**config.mk**
```make
export PLATFORM = ihp-sg13g2
export DESIGN_NAME = seq_signed_divider
export DESIGN_NICKNAME = d
export VERILOG_FILES = /design/src/rtl/seq_signed_divider.sv
export SDC_FILE = /design/constraint.sdc
export NUM_CORES = 1
export LEC_CHECK = 0
export ABC_AREA = 1
export BUFFER_PORTS_ARGS = -buffer_cell sg13g2_buf_2
export CAP_MARGIN = 10
export CORE_ASPECT_RATIO = 1.1
export CORE_MARGIN = 20
export CORE_UTILIZATION = 45
export DETAILED_ROUTE_END_ITERATION = 7
export GPL_TIMING_DRIVEN = 0
export PLACE_DENSITY = 0.68
export SETUP_SLACK_MARGIN = 0.05
export SYNTH_ARGS = -nofsm -noshare
export SYNTH_HDL_FRONTEND = slang
export SYNTH_SLANG_ARGS = --single-unit
```
**constraint.sdc**
```tcl
create_clock -name clk -period 1.6 [get_ports clk]
set_input_delay 0.32 -clock clk [delete_from_list [all_inputs] [get_ports clk]]
set_output_delay 0.32 -clock clk [all_outputs]
set_load 0.01 [all_outputs]
```
**src/rtl/seq_signed_divider.sv**
```systemverilog
// Multi-cycle signed divider: radix-2 restoring division on magnitudes, then sign correction.
// Optional macro SDIV_OVF_FLAG_EN adds an ovf output flagging the -2^(WIDTH-1) / -1 case.
module seq_signed_divider #(
  parameter int WIDTH = 8
) (
  input  logic             clk,
  input  logic             rst,
  input  logic             start,
  input  logic [WIDTH-1:0] dividend,
  input  logic [WIDTH-1:0] divisor,
  output logic             busy,
  output logic             done,
  output logic [WIDTH-1:0] quotient,
  output logic [WIDTH-1:0] remainder,
`ifdef SDIV_OVF_FLAG_EN
  output logic             ovf,
`endif
  output logic             div_by_zero
);

  localparam int CW = $clog2(WIDTH);
  localparam logic [WIDTH-1:0] MIN_VAL = {1'b1, {(WIDTH-1){1'b0}}};

  typedef enum logic [1:0] {IDLE, ITER, FIX, DONE} state_t;

  state_t           state;
  logic             sign_q;
  logic             sign_r;
  logic [WIDTH-1:0] dvd_shift;
  logic [WIDTH-1:0] dsr_mag;
  logic [WIDTH-1:0] rem_reg;
  logic [WIDTH-1:0] q_mag;
  logic [CW-1:0]    cnt;
`ifdef SDIV_OVF_FLAG_EN
  logic             ovf_case;
`endif

  logic [WIDTH:0]   shifted;
  logic             ge;
  logic [WIDTH-1:0] diff;

  // Magnitudes stay unsigned in WIDTH bits, so -2^(WIDTH-1) maps to 2^(WIDTH-1).
  function automatic logic [WIDTH-1:0] abs_val(input logic [WIDTH-1:0] v);
    return v[WIDTH-1] ? -v : v;
  endfunction

  // One restoring step: partial remainder never exceeds |divisor|, so WIDTH+1 bits suffice.
  assign shifted = {rem_reg, dvd_shift[WIDTH-1]};
  assign ge      = (shifted >= {1'b0, dsr_mag});
  assign diff    = WIDTH'(shifted - {1'b0, dsr_mag});
  assign busy    = (state != IDLE);

  always_ff @(posedge clk or posedge rst) begin
    if (rst) begin
      state       <= IDLE;
      done        <= 1'b0;
      quotient    <= '0;
      remainder   <= '0;
      div_by_zero <= 1'b0;
      sign_q      <= 1'b0;
      sign_r      <= 1'b0;
      dvd_shift   <= '0;
      dsr_mag     <= '0;
      rem_reg     <= '0;
      q_mag       <= '0;
      cnt         <= '0;
`ifdef SDIV_OVF_FLAG_EN
      ovf         <= 1'b0;
      ovf_case    <= 1'b0;
`endif
    end else begin
      case (state)
        IDLE: begin
          done <= 1'b0;
          if (start) begin
            if (divisor == '0) begin
              quotient    <= '1;
              remainder   <= dividend;
              div_by_zero <= 1'b1;
              done        <= 1'b1;
`ifdef SDIV_OVF_FLAG_EN
              ovf         <= 1'b0;
`endif
              state       <= DONE;
            end else begin
              sign_q    <= dividend[WIDTH-1] ^ divisor[WIDTH-1];
              sign_r    <= dividend[WIDTH-1];
              dvd_shift <= abs_val(dividend);
              dsr_mag   <= abs_val(divisor);
              rem_reg   <= '0;
              q_mag     <= '0;
              cnt       <= CW'(WIDTH - 1);
`ifdef SDIV_OVF_FLAG_EN
              ovf_case  <= (dividend == MIN_VAL) && (divisor == '1);
`endif
              state     <= ITER;
            end
          end
        end
        ITER: begin
          rem_reg   <= ge ? diff : shifted[WIDTH-1:0];
          q_mag     <= {q_mag[WIDTH-2:0], ge};
          dvd_shift <= dvd_shift << 1;
          if (cnt == '0) begin
            state <= FIX;
          end else begin
            cnt <= cnt - 1'b1;
          end
        end
        FIX: begin
          quotient    <= sign_q ? -q_mag : q_mag;
          remainder   <= sign_r ? -rem_reg : rem_reg;
          div_by_zero <= 1'b0;
`ifdef SDIV_OVF_FLAG_EN
          ovf         <= ovf_case;
`endif
          done        <= 1'b1;
          state       <= DONE;
        end
        DONE: begin
          done  <= 1'b0;
          state <= IDLE;
        end
        default: state <= IDLE;
      endcase
    end
  end

endmodule

```
# == Word level (Yosys, flattened, before mapping) ==
# Cells that the tools add are included.
# word_totals
register_bits,57
input_bits,19
output_inout_bits,19
elab_cells,73
# classes
addsub,6
order_cmp,1
eq_ne,8
muxes,32
bitwise_logic,2
reduce_logical,12
# ops
operator,count
two-way mux 8 bit,13
one-hot mux 8 bit (2 select lines),5
negator 8 bit,4
inequality test 2 bit (second input constant),5
greater-or-equal comparator 9 x 8 -> 1 bit,1
two-way mux 3 bit,3
AND reduction 3 bit,3
logical NOT 8 bit,1
one-hot mux 2 bit (4 select lines),1
subtractor 8 bit,1
two-way mux 2 bit,3
one-hot mux 3 bit (2 select lines),1
nonzero test 2 bit,3
== test 2 bit (second input constant),2
two-way mux 1 bit,4
AND reduction 4 bit,1
logical NOT 3 bit,1
one-hot mux 1 bit (3 select lines),1
nonzero test 3 bit,1
subtractor 3 x 1 -> 3 bit (second input constant),1
== test 2 x 1 -> 1 bit (second input constant),1
logical NOT 2 bit,1
one-hot mux 1 bit (2 select lines),1
AND reduction 2 bit,1
other kinds (2),2

# == Depth between registers and ports, before layout ==
# Gate-level depths: netlist of the first run.
# logic_depth
depth_word,5
ltp_mapped,16
depth_no_buf,16

# == Worst setup path before layout of the first run ==
# OpenSTA, ideal clock, no wires.
# synth_path
kind,in2reg
from,input divisor[1]
to,register remainder[3]
setup_ns,0.127
arrival_ns,1.248
required_time_ns,1.473
slack_ns,0.225
cell_stages,13
n_path_buf,1
cell_sequence,inv_2 nand3b_1 or2_1 nor2_2 inv_1 nor2_2 nand2b_2 nor2_2 inv_2 nor2_2 nor2_2 buf_4 o21ai_1
# synth_between
elab_chain_len,3
# synth_lines
element,line_no,rtl
start: declaration,10,"input logic [WIDTH-1:0] divisor,"
logical NOT 8 bit,76,if (divisor == '0) begin
inequality test 2 bit (no source line),n/a,
AND reduction 3 bit (no source line),n/a,
end signal: assignment,78,remainder <= dividend;
end signal: assignment,112,remainder <= sign_r ? -rem_reg : rem_reg;
end: declaration,14,"output logic [WIDTH-1:0] remainder,"
# Every way passes these cells.
# A chain may end at the register's enable or synchronous reset.

# == Worst setup path in the final report of the first run ==
# layout_path
from,register dvd_shift[7]
to,register rem_reg[7]
# layout_between
elab_chain_len,3
word_cells_on_any_way,4
cone_classes,add/sub (1); order compare (1); mux (2)
# layout_lines
element,line_no,rtl
start: declaration,29,logic [WIDTH-1:0] dvd_shift;
start signal: assignment,88,dvd_shift <= abs_val(dividend);
start signal: assignment,103,dvd_shift <= dvd_shift << 1;
subtractor 8 bit or greater-or-equal comparator 9 x 8 -> 1 bit (tied branches),"50, 49",
two-way mux 8 bit (*),101,rem_reg <= ge ? diff : shifted[WIDTH-1:0];
one-hot mux 8 bit (2 select lines) (*),72,case (state)
end signal: assignment,101,
end: declaration,31,logic [WIDTH-1:0] rem_reg;
# Every way passes the cells marked *; elsewhere a longest branch is shown, timed or not.

==> results.md, run 1 <==
* Count of maximum capacitance violations at 0
* CTS clk-pin slew, worst paths at ~0.03 ns
* First-iteration detailed-routing DRC count at 80
* Post-synthesis sequential element count at 57
* Setup crit start kind: flop
* Signed area change from the synthesized netlist to the final layout at 18.85%
* Final antenna-violating net count at 0
* N_taps at 0
* Global-route wire length before repair at roughly 17000 um
* Final Skew at 0.004951 ns
* Drt via density at 5.829
* P_leak at about 0.37 uW
* Hold Path Class: in -> reg
* Critical Path End Type: flop
* Residual DRC count at 0
* Clock network latency to the later pin of the worst-skew pair at roughly 0.33 ns
* Critical-path cell list: inv_4 -> nand2_2 -> a21oi_2 -> nand2_2 -> nand3_1 -> nand2_2 -> nand2_2 -> nand2_2 -> nand2_2 -> nand3_1 -> nand3_1 -> buf_1 -> buf_1 -> buf_1 -> buf_1 -> nand2b_1 -> o21ai_1
* Ports placed on the boundary at 38
* CP most frequent cell: nand2_2
* Core Footprint at about 0.012 mm^2
* Largest stage delay, worst path at between 0.15 and 0.2 ns
* Worst hold slack at roughly 0.19 ns
* Root cell of the clock tree: buf_4
* Sinks on the clock net at 57
* Number of standard-cell rows in the floorplan at 30
* Final weighted congestion in routability-driven placement at roughly 0.50
* Power Dens Cells at around 1000 mW/mm^2
* Via count of the first global-routing pass at ~2800
* Tmin final at around 1.5 ns
* Average footprint of a synthesized cell at about 15 um^2
* Cells after synthesis at approximately 380
* Die outline area at approximately 0.023 mm^2
* Average wire per standard cell at about 24 um
* Peak fanout along the critical path at 3
* Post-route standard cell area excluding fillers at about 0.0068 mm^2
* Worst ir drop on vdd at ~0.015 V
* Hold buffer count at cts at 0
* Post-layout net count at slightly below 500
* Number of iterations in the first detailed-routing pass at 4
* Count of different cell masters after synthesis at 31
* Post-placement cell area at 0.006180 mm^2
* H-tree levels at 4
* Finish-stage setup viols at 0
* Transition time of the tightest slew-check pin at 0.2399 ns
* Synth Cell Area at 0.005708 mm^2
* Post-route fraction of the period consumed by the critical path at approximately nine tenths
* Max Freq at slightly below 700 MHz
* Number of warnings issued by yosys at 1
* Required time at the endpoint of the critical path at 1.81 ns
* Setup repair after global routing missed its margin: no
* Relative slew slack at about nine tenths
* Worst Setup Path Type: reg -> reg
* Share of final-layout standard cells stronger than drive strength 1 at 21.14%
* DR vias at between 2000 and 3000
* Non-filler instance count after layout at roughly 470
* Final hold vios at 0
* Placed insts at approximately 440
* Number of max-fanout violations in the final report at 1
* Inserted Clock Buffers at 17
* Post-synthesis net count at 400
* Slowest cell on the critical path: dfrbpq_2
* Clock tree from TritonCTS: built
* Starting density of the core at between 40% and 50%
* Number of buffers added on ports at 36
* Part of the Yosys area used for sequential elements at between 40% and 50%
* Overall global routing resource usage at under 10%
* Violated checks: fanout limit
* Max-slew violation count at 0
* Die Span Y at 158.1 um
* Number of buffers on the longest clock path at 2
* Maximum number of pins on one net before global-route repair at 17
* Half-perimeter wire length after placement at just under 9000 um
* Number of antenna violations at the first check in global routing at 0
* Antenna diode count at 0
* Sum of overflow across all layers after global routing at 0
* X dimension of the die at about 150 um
* Critical Path AT at 1.67 ns
* Drt total wl at between 10000 and 15000 um
* Status: complete, but fails checks
## critical path, delay by kind of cell, from the launching register on
kind | cells | cell delay, ns
and+or+nand+nor | 10 | 0.66
buffers and inverters | 5 | 0.32
DFF | 1 | 0.19
AOI/OAI and AO/OA | 2 | 0.18
## placed cells by master (no fill, tap or decap), types with 8 or more instances in the layout
cell / count
a21oi_1: 15
a22oi_1: 12
buf_1: 31
buf_2: 41
buf_8: 17
dfrbpq_1: 52
inv_1: 54
nand2_1: 57
nand2_2: 9
nand3_1: 14
nor2_1: 30
nor2_2: 8
o21ai_1: 47
xnor2_1: 25
## synth_stat cells
| cell type | count | area share (%) |
|---|---|---|
| a21o_1 | 2 | 0.45 |
| inv_1 | 47 | 4.5 |
| nor4_1 | 2 | 0.38 |
| nor2_1 | 31 | 3.9 |
| a22oi_1 | 12 | 2.3 |
| nand4_1 | 2 | 0.38 |
| nand2_1 | 58 | 7.4 |
| nand2b_1 | 6 | 0.95 |
| nand3b_1 | 2 | 0.45 |
| xnor2_1 | 25 | 6.4 |
| mux2_1 | 1 | 0.32 |
| xor2_1 | 5 | 1.3 |
| buf_4 | 2 | 0.51 |
| a21oi_2 | 4 | 1.0 |
| buf_2 | 3 | 0.48 |
| inv_4 | 1 | 0.19 |
| nor2b_1 | 2 | 0.32 |
| buf_1 | 5 | 0.64 |
| nor2_2 | 7 | 1.3 |
| dfrbpq_1 | 57 | 49 |
| a21oi_1 | 15 | 2.4 |
| and2_1 | 1 | 0.16 |
| o21ai_1 | 47 | 7.5 |
| buf_8 | 1 | 0.41 |
| nand2b_2 | 1 | 0.25 |
| nand3_1 | 14 | 2.2 |
| nand2_2 | 8 | 1.5 |
| nor3_1 | 6 | 0.95 |
| or2_1 | 1 | 0.16 |
| inv_2 | 7 | 0.89 |
| a221oi_1 | 6 | 1.5 |
## where the power goes
part           internal, uW  total [uW]  switching, uW
logic                  1120        2530           1410
clock network           765        1190            424
registers              2830        3130            297
total                  4720        6850           2130
## timing repair
action,in CTS,in global routing
pin swaps,0,4
gates resized for setup,4,17
endpoints found under the hold margin,0,0
endpoints found under the setup margin,16,26
setup buffers,1,11
## cell families after synthesis
kind of cell / after synthesis / share of synthesized area (%)
simple gates: 141 / 20.41
compound gates: 86 / 15.12
buf+inv: 66 / 7.598
flops: 57 / 48.92
xor+xnor: 30 / 7.629
mux: 1 / 0.3179
## per-layer routing
| metal | wire, um | vias to the layer above | global-route usage, % |
|---|---|---|---|
| Metal1 | - | 1469 | - |
| Metal2 | 5749 | 1200 | 17.74 |
| Metal3 | 4808 | 88 | 10.51 |
| Metal4 | 649 | 0 | 0.1641 |
| Metal5 | 0 | - | 0 |
## worst paths after layout
check | start | to | slack [ns] | cells after the start
hold reg to reg | quotient[3]$_DFFE_PP0P_ | quotient[3]$_DFFE_PP0P_ | 0.29 | 2
min in group asynchronous | rst | dvd_shift[7]$_DFFE_PP0P_ | 0.50 | 4
setup reg to reg | dvd_shift[7]$_DFFE_PP0P_ | rem_reg[7]$_DFFE_PP0P_ | 0.14 | 17
max in group asynchronous | rst | dsr_mag[1]$_DFFE_PP0P_ | 0.74 | 5
setup / recovery | dvd_shift[7]$_DFFE_PP0P_ | rem_reg[7]$_DFFE_PP0P_ | 0.14 | 17
hold / removal | divisor[0] | dsr_mag[0]$_DFFE_PP0P_ | 0.19 | 3
## cell type report
type	count	area, um^2
Fill cell	715	5354
Buffer	11	116.1
Timing Repair Buffer	68	622.3
Clock inverter	7	38.10
Inverter	55	324.8
Sequential cell	57	2801
Clock buffer	17	391.9
Multi-Input combinational cell	258	2489
## per-stage QoR
step / power, uW / worst slack [ns] / TNS, ns / util [%]
global route: 7300 / 0.02328 / 0 / 55.89
finish: 6853 / 0.1376 / 0 / 55.89
detailed placement: 5404 / -0.4037 / -7.905 / 50.91
floorplan: 4699 / 0.07293 / 0 / -
global placement: 5269 / -0.3779 / -21.95 / 49.72
CTS: 6633 / 0.05498 / 0 / 54.57
(Power assumes the default switching activity.)
==> run 2, diff against run 1 <==
- CORE_ASPECT_RATIO: 1.1 -> 1.2
- PLACE_DENSITY: 0.68 -> 0.65
- clock period: 1.6 -> 1.7 ns (I/O delays scaled with it)
==> run 2 against run 1 <==
The run still ends with fanout limit unresolved; clock skew increased by 0.0020 ns; first-iteration DRC count grew 100%; non-clock buffer count is 9 lower; clock power fell by 6%; core utilization fell by 0.34 points; critical endpoint is now quotient[2]$_DFFE_PP0P_.
==> results.md, run 2 (same netlist as run 1, synthesis figures left out) <==
* Worst hold slack at 0.2018 ns (was 0.1894 ns)
* Power Dens Cells at 938.5 mW/mm^2 (was 1010 mW/mm^2)
* Slowest cell on the critical path: nor2_2 (was dfrbpq_2)
* WP buf/inv at 6 (was 5)
* Max Freq at ~650 MHz
* Peak-usage layer in the global routing report: Metal2 (unchanged)
* Critical Path AT at 1.73 ns (was 1.67 ns)
* Sinks on the clock net at 57 (unchanged)
* First-iteration detailed-routing DRC count at 161 (was 80)
* Fillcell total at 682 (was 715)
* CTS clk-pin slew, worst paths at 0.03 ns (about the same)
* Utilization after layout at 55.55% (was 55.89%)
* Die Span Y at 163.4 um (was 158.1 um)
* Final antenna-violating net count at 0 (unchanged)
* Maximum number of pins on one net before global-route repair at 17 (unchanged)
* Hold buffer count at cts at 0 (unchanged)
* Count of maximum capacitance violations at 0 (unchanged)
* Final weighted congestion in routability-driven placement at 0.4785 (was 0.4962)
* H-tree levels at 4 (unchanged)
* Starting density of the core at 47.65% (was 47.03%)
* Via count of the first global-routing pass at 2733 (was 2775)
* N_taps at 0 (unchanged)
* Number of cells traversed by the worst register-to-register path at 17 (unchanged)
* Final hold vios at 0 (unchanged)
* Peak fanout along the critical path at 8 (was 3)
* DR vias at 2676 (was 2757)
* Relative slew slack at 89.62% (was 90.43%)
* Number of iterations in the first detailed-routing pass at 4 (unchanged)
* Half-perimeter wire length after placement at 8766 um (was 8640 um)
* Average wire per standard cell at 24.29 um (was 23.69 um)
* Largest delay share family, worst path: simple AND/OR/NAND/NOR gates (unchanged)
* Global-route wire length before repair at 17880 um (was 17480 um)
* Post-route standard cell area excluding fillers at 0.006655 mm^2 (was 0.006784 mm^2)
* DRT Metal2 WL at 6201 um (was 5749 um)
* Metal2 usage in global routing at 18.54% (was 17.74%)
* Residual DRC count at 0 (unchanged)
* Routed length on Metal3 at 4639 um (was 4808 um)
* Hold Path Class: in -> reg (unchanged)
* Most frequent cells in the layout: nand2_1, dfrbpq_1, inv_1 (was nand2_1, inv_1, dfrbpq_1)
* Setup repair after global routing missed its margin: no (unchanged)
* Non-filler instance count after layout at 464 (was 473)
* Most frequent standard cell in the layout excluding fill and tap cells: nand2_1 (unchanged)
* Ports placed on the boundary at 38 (unchanged)
* Worst Hold Path Cells at 3 (unchanged)
* Post-layout net count at 478 (was 487)
* Largest stage delay, worst path at 0.15 ns (was 0.19 ns)
* Sum of overflow across all layers after global routing at 0 (unchanged)
* Global-route track usage on Metal3 at 10.53% (was 10.51%)
* Drt via density at 5.767 (was 5.829)
* Die outline area at 0.02333 mm^2 (was 0.02330 mm^2)
* Antenna diode count at 0 (unchanged)
* Number of buffers on the longest clock path at 2 (unchanged)
* Post-placement cell area at 0.006180 mm^2 (unchanged)
* Number of antenna violations at the first check in global routing at 0 (unchanged)
* Root cell of the clock tree: buf_4 (unchanged)
* Status: complete, but fails checks (unchanged)
* Number of standard-cell rows in the floorplan at 31 (was 30)
* Area used by multi-input combinational logic at 0.002486 mm^2 (was 0.002489 mm^2)
* Worst hold path endpoint: dsr_mag[0]$_DFFE_PP0P_ (unchanged)
* Inserted Clock Buffers at 17 (unchanged)
* Critical R2R Launch: rem_reg[0]$_DFFE_PP0P_ (was dvd_shift[7]$_DFFE_PP0P_)
* Final Skew at 0.006991 ns (was 0.004951 ns)
* Tmin final at around 1.5 ns
* Transition time of the tightest slew-check pin at 0.2604 ns (was 0.2399 ns)
* Critical Path End Type: flop (unchanged)
* Max-slew violation count at 0 (unchanged)
* Clock network latency to the later pin of the worst-skew pair at 0.34 ns (was 0.33 ns)
* Number of buffers added on ports at 36 (unchanged)
* Finish-stage setup viols at 0 (unchanged)
* Signed area change from the synthesized netlist to the final layout at 16.59% (was 18.85%)
* Worst Setup Path Type: in -> reg (was reg -> reg)
* R2R Path End: rem_reg[4]$_DFFE_PP0P_ (was rem_reg[7]$_DFFE_PP0P_)
* X dimension of the die at 142.8 um (was 147.4 um)
* Drt total wl at 11270 um (was 11210 um)
* Critical-path cell list: buf_2 -> inv_2 -> nand3b_1 -> or2_1 -> nor2_2 -> inv_1 -> nor2_2 -> nand2b_2 -> nor2_2 -> inv_2 -> nor2_2 -> nor2_2 -> buf_4 -> buf_1 -> a22oi_1 (was inv_4 -> nand2_2 -> a21oi_2 -> nand2_2 -> nand3_1 -> nand2_2 -> nand2_2 -> nand2_2 -> nand2_2 -> nand3_1 -> nand3_1 -> buf_1 -> buf_1 -> buf_1 -> buf_1 -> nand2b_1 -> o21ai_1)
* Placed insts at 437 (unchanged)
* Required time at the endpoint of the critical path at 1.90 ns (was 1.81 ns)
* Register-to-register setup slack at 0.20 ns (was 0.14 ns)
* Metal4 wirelength from detailed routing at 416 um (was 649 um)
* Share of final-layout standard cells stronger than drive strength 1 at 20.04% (was 21.14%)
* P_leak at 0.3691 uW (was 0.3662 uW)
* Clock tree from TritonCTS: built (unchanged)
* Core Footprint at 0.01198 mm^2 (was 0.01214 mm^2)
* Post-route fraction of the period consumed by the critical path at between 90% and 100%
* Number of max-fanout violations in the final report at 1 (unchanged)
* Worst ir drop on vdd at 0.01616 V (was 0.01465 V)
* Setup crit start kind: input pin (was flop)
* Startpoint of the lowest-slack hold path: divisor[0] (unchanged)
* CP most frequent cell: nor2_2 (was nand2_2)
* FF/Latch Area at 0.002794 mm^2 (was 0.002801 mm^2)
* Metal4 layer usage reported by global route at 0.1196% (was 0.1641%)
* Violated checks: fanout limit (unchanged)
* Setup TNS at 0 ns (unchanged)
* Overall global routing resource usage at 7.071% (was 6.850%)
## run 2: changes by cell type in the layout (fill, tap and decap cells not counted), sizes merged
| cell | change |
|---|---|
| buf | -9 |
## run 2: final cells by class
class,instances,area share (%)
Clock buffer,17,5.889
Timing Repair Buffer,59,7.688
Buffer,11,1.745
Clock inverter,7,0.5725
Multi-Input combinational cell,258,37.35
Inverter,55,4.771
Sequential cell,57,41.98
## run 2: worst register-to-register path, stage delays in order, from the launching register on
cell      delay [ns]
dfrbpq_2        0.21
inv_4           0.05
nand2_2         0.06
a21oi_2         0.10
nand2_2         0.06
nand3_1         0.06
nand2_2         0.07
nand2_1         0.05
nand2_2         0.07
nand2_2         0.04
nand3_1         0.10
nand3_1         0.09
nand2_2         0.09
buf_8           0.10
buf_4           0.10
a21oi_2         0.06
o21ai_1         0.06
nand2_1         0.04
## run 2: worst max path at each step
stage	start	cells after the start	endpoint	slack [ns]
5_1_grt	rem_reg[0]$_DFFE_PP0P_	17	rem_reg[3]$_DFFE_PP0P_	0.04
2_1_floorplan	rst	1	cnt[0]$_DFFE_PP0P_	0.15
3_5_place_dp	divisor[0]	16	dsr_mag[5]$_DFFE_PP0P_	-0.35
6_report	divisor[1]	15	quotient[2]$_DFFE_PP0P_	0.17
3_3_place_gp	rst	2	cnt[1]$_DFFE_PP0P_	-0.31
4_1_cts	rem_reg[0]$_DFFE_PP0P_	16	rem_reg[5]$_DFFE_PP0P_	0.07
## run 2: routing by layer
| metal | vias to the layer above | part of all wire [%] |
|---|---|---|
| Metal1 | 1461 | - |
| Metal2 | 1167 | 55 |
| Metal3 | 46 | 41 |
| Metal4 | 2 | 3.7 |
| Metal5 | - | 0.12 |
## run 2: timing repair
action                     in CTS  in global routing
setup endpoints to repair      13                 20
setup buffers                   0                  3
resized for setup               2                  6
pin swaps                       0                  0
## run 2: report_power, final
group	total, uW	internal, uW	switching, uW
registers	2930	2660	272
logic	2200	925	1270
clock network	1120	720	399
total	6250	4300	1940
## run 2: metrics by stage
step	power (uW)	setup slack (ns)
after floorplan	4423	0.1529
after global placement	4976	-0.3102
after detailed placement	5086	-0.3527
after CTS	6227	0.07186
after global routing	6675	0.03675
final	6246	0.1668
==> run 3, diff against run 2 <==
- PLACE_DENSITY: 0.65 -> 0.68
- clock period: 1.7 -> 1.24 ns (I/O delays scaled with it)
==> run 3 against run 2 <==
The flow finishes with violations (fanout limit, setup timing); final cell count increased by 19%; core utilization is 10 points higher; critical path type is now reg -> reg; highest routed layer is now Metal4; global-route usage rose by 0.47 points.
==> results.md, run 3 (same netlist as run 1, synthesis figures left out) <==
* Worst hold path endpoint: dsr_mag[2]$_DFFE_PP0P_ (was dsr_mag[0]$_DFFE_PP0P_)
* Post-layout net count at 557 (was 478)
* Worst Hold Path Cells at 3 (unchanged)
* Signed area change from the synthesized netlist to the final layout at 38.62% (was 16.59%)
* N_taps at 0 (unchanged)
* Startpoint of the lowest-slack hold path: divisor[2] (was divisor[0])
* Hold Path Class: in -> reg (unchanged)
* Most frequent cells in the layout: buf_1, nand2_1, inv_1, dfrbpq_1, o21ai_1 (was nand2_1, dfrbpq_1, inv_1)
* Minimum setup slack after placement at -0.6335 ns (was -0.3527 ns)
* Transition time of the tightest slew-check pin at 0.2443 ns (was 0.2604 ns)
* X dimension of the die at 142.8 um (unchanged)
* Share of total power in combinational logic at 43.3% (was 35.1%)
* Fillcell total at 613 (was 682)
* Finish-stage setup viols at 9 (was 0)
* Critical Path End Type: flop (unchanged)
* Number of buffers on the longest clock path at 2 (unchanged)
* Setup repair after global routing missed its margin: yes (was no)
* Core Footprint at 0.01198 mm^2 (unchanged)
* Residual DRC count at 0 (unchanged)
* CTS clk-pin slew, worst paths at 0.03 ns (about the same)
* Number of antenna violations at the first check in global routing at 0 (unchanged)
* Inserted Clock Buffers at 17 (unchanged)
* Average wire per standard cell at 23.01 um (was 24.29 um)
* Routed length on Metal3 at 5226 um (was 4639 um)
* Internal at 6927 uW (was 4304 uW)
* Status: complete, but fails checks (unchanged)
* DRT Metal2 WL at 6818 um (was 6201 um)
* Critical R2R Launch: rem_reg[0]$_DFFE_PP0P_ (unchanged)
* Required time at the endpoint of the critical path at 1.45 ns (was 1.90 ns)
* Maximum number of pins on one net before global-route repair at 17 (unchanged)
* Smallest setup slack after layout at -0.1961 ns (was 0.1668 ns)
* Tmin final at between 1 and 1.5 ns
* Half-perimeter wire length after placement at 8730 um (was 8766 um)
* Sinks on the clock net at 57 (unchanged)
* Peak fanout along the critical path at 3 (was 8)
* Worst ir drop on vdd at 0.01063 V (was 0.01616 V)
* Switching Power at 3119 uW (was 1942 uW)
* Register-to-register setup slack at -0.20 ns (was 0.20 ns)
* Critical path origin: rem_reg[0]$_DFFE_PP0P_ (was divisor[1])
* Sum of overflow across all layers after global routing at 0 (unchanged)
* Die Span Y at 163.4 um (unchanged)
* Final antenna-violating net count at 0 (unchanged)
* DR vias at 3071 (was 2676)
* Worst Setup Path Type: reg -> reg (was in -> reg)
* Share of final-layout standard cells stronger than drive strength 1 at 23.96% (was 20.04%)
* Number of cells traversed by the worst register-to-register path at 17 (unchanged)
* Sw Share at 31.05% (was 31.09%)
* Root cell of the clock tree: buf_4 (unchanged)
* Number of max-fanout violations in the final report at 1 (unchanged)
* Metal4 wirelength from detailed routing at 632 um (was 416 um)
* Violated checks: fanout limit, setup timing (was fanout limit)
* Count of maximum capacitance violations at 0 (unchanged)
* Antenna diode count at 0 (unchanged)
* Number of buffers added on ports at 36 (unchanged)
* Overall global routing resource usage at 7.543% (was 7.071%)
* Ports placed on the boundary at 38 (unchanged)
* H-tree levels at 4 (unchanged)
* Drt total wl at 12680 um (was 11270 um)
* Via count of the first global-routing pass at 3075 (was 2733)
* Number of standard-cell rows in the floorplan at 31 (unchanged)
* Drt via density at 5.574 (was 5.767)
* Setup crit start kind: flop (was input pin)
* First-iteration detailed-routing DRC count at 172 (was 161)
* Final weighted congestion in routability-driven placement at 0.4821 (was 0.4785)
* Global-route wire length before repair at 19430 um (was 17880 um)
* Post-route fraction of the period consumed by the critical path at 115.8%
* Most frequent standard cell in the layout excluding fill and tap cells: buf_1 (was nand2_1)
* Max Freq at around 700 MHz
* Final hold vios at 0 (unchanged)
* Relative slew slack at 90.26% (was 89.62%)
* Clock network latency to the later pin of the worst-skew pair at 0.33 ns (was 0.34 ns)
* Max-slew violation count at 0 (unchanged)
* Utilization after layout at 66.05% (was 55.55%)
* P_leak at 0.3150 uW (was 0.3691 uW)
* Worst hold slack at 0.1343 ns (was 0.2018 ns)
* Final Skew at 0.005489 ns (was 0.006991 ns)
* Critical Path AT at 1.65 ns (was 1.73 ns)
* Clock Power Share at 16.3% (was 17.9%)
* Clock tree from TritonCTS: built (unchanged)
* Starting density of the core at 47.65% (unchanged)
* Power Dens Cells at 1270 mW/mm^2 (was 938.5 mW/mm^2)
* Number of iterations in the first detailed-routing pass at 4 (unchanged)
* Sequential fraction of design power at 40.4% (was 46.9%)
* R2R Path End: rem_reg[5]$_DFFE_PP0P_ (was rem_reg[4]$_DFFE_PP0P_)
* Die outline area at 0.02333 mm^2 (unchanged)
[run 3: changes by cell type in the layout (fill, tap and decap cells not counted), moves of 4 or more]
cell / delta
buf_1: +73
buf_16: +10
buf_8: +8
dfrbpq_1: -6
dfrbpq_2: +6
inv_1: -4
inv_4: +4
nand2_1: -6
nand2_2: +6
nor2_1: -5
nor2_2: +5
[run 3: timing repair]
action                     4_1_cts  5_1_grt
setup buffers                   56       28
hold buffers                     0        0
pin swaps                       19       28
setup endpoints to repair       49       51
resized for setup               44       25
gates cloned                     0        0
[run 3: metrics by stage]
| stage | total power (uW) | TNS (ns) | cell area [um^2] | cells |
|---|---|---|---|---|
| finish | 10050 | -1.311 | 7913 | 551 |
| global route | 10640 | -2.490 | 7913 | 551 |
| CTS | 9571 | -1.036 | 7528 | 525 |
| detailed placement | 7048 | -21.92 | 6278 | 438 |
| global placement | 6868 | -12.29 | 6125 | 417 |
| floorplan | 6142 | -0.5416 | 5799 | 381 |
[run 3: metal layers]
metal	part of all wire [%]	up-vias	GRT usage [%]
Metal5	0	-	0
Metal4	5.0	0	0.3987
Metal3	41	79	11.52
Metal2	54	1373	19.14
Metal1	-	1619	-
[run 3: worst max path at each step]
| stage | to | slack, ns | depth (start not counted) |
|---|---|---|---|
| floorplan | remainder[3]$_DFFE_PP0P_ | -0.04 | 13 |
| global placement | remainder[4]$_DFFE_PP0P_ | -0.32 | 15 |
| detailed placement | dsr_mag[5]$_DFFE_PP0P_ | -0.63 | 16 |
| CTS | rem_reg[4]$_DFFE_PP0P_ | -0.14 | 17 |
| global route | rem_reg[4]$_DFFE_PP0P_ | -0.28 | 17 |
| finish | rem_reg[5]$_DFFE_PP0P_ | -0.20 | 17 |
[run 3: cell type report]
type / count / area (um^2) / area share, %
clock buffers: 25 / 450.0 / 5.687
plain buffers: 10 / 176.0 / 2.224
multi-input cells: 258 / 2547 / 32.19
flip-flops and latches: 57 / 2805 / 35.45
repair buffers: 139 / 1524 / 19.26
clock inverters: 7 / 38.10 / 0.4815
inverters: 55 / 372.0 / 4.701
[run 3: power by group through the flow]
| stage | Combinational [uW] | Clock, uW | Sequential (uW) |
|---|---|---|---|
| floorplan | 2130 | 0 | 4010 |
| global placement | 2830 | 0 | 4030 |
| detailed placement | 2990 | 0 | 4060 |
| CTS | 3880 | 1660 | 4040 |
| global route | 4770 | 1740 | 4130 |
| finish | 4350 | 1640 | 4060 |
[run 3: worst max-delay path, stage by stage (launching register included)]
cell and delay [ns]:
dfrbpq_2 0.20, inv_4 0.04, nor2_2 0.07, a21oi_2 0.05, nand2_2 0.04, nand3_1 0.10, nand2_2 0.07, nand2_2 0.05
nand2_2 0.05, buf_1 0.08, buf_1 0.07, buf_1 0.07, buf_1 0.07, buf_1 0.07, xnor2_1 0.10, a21oi_2 0.08
o21ai_1 0.05, nand2_1 0.06
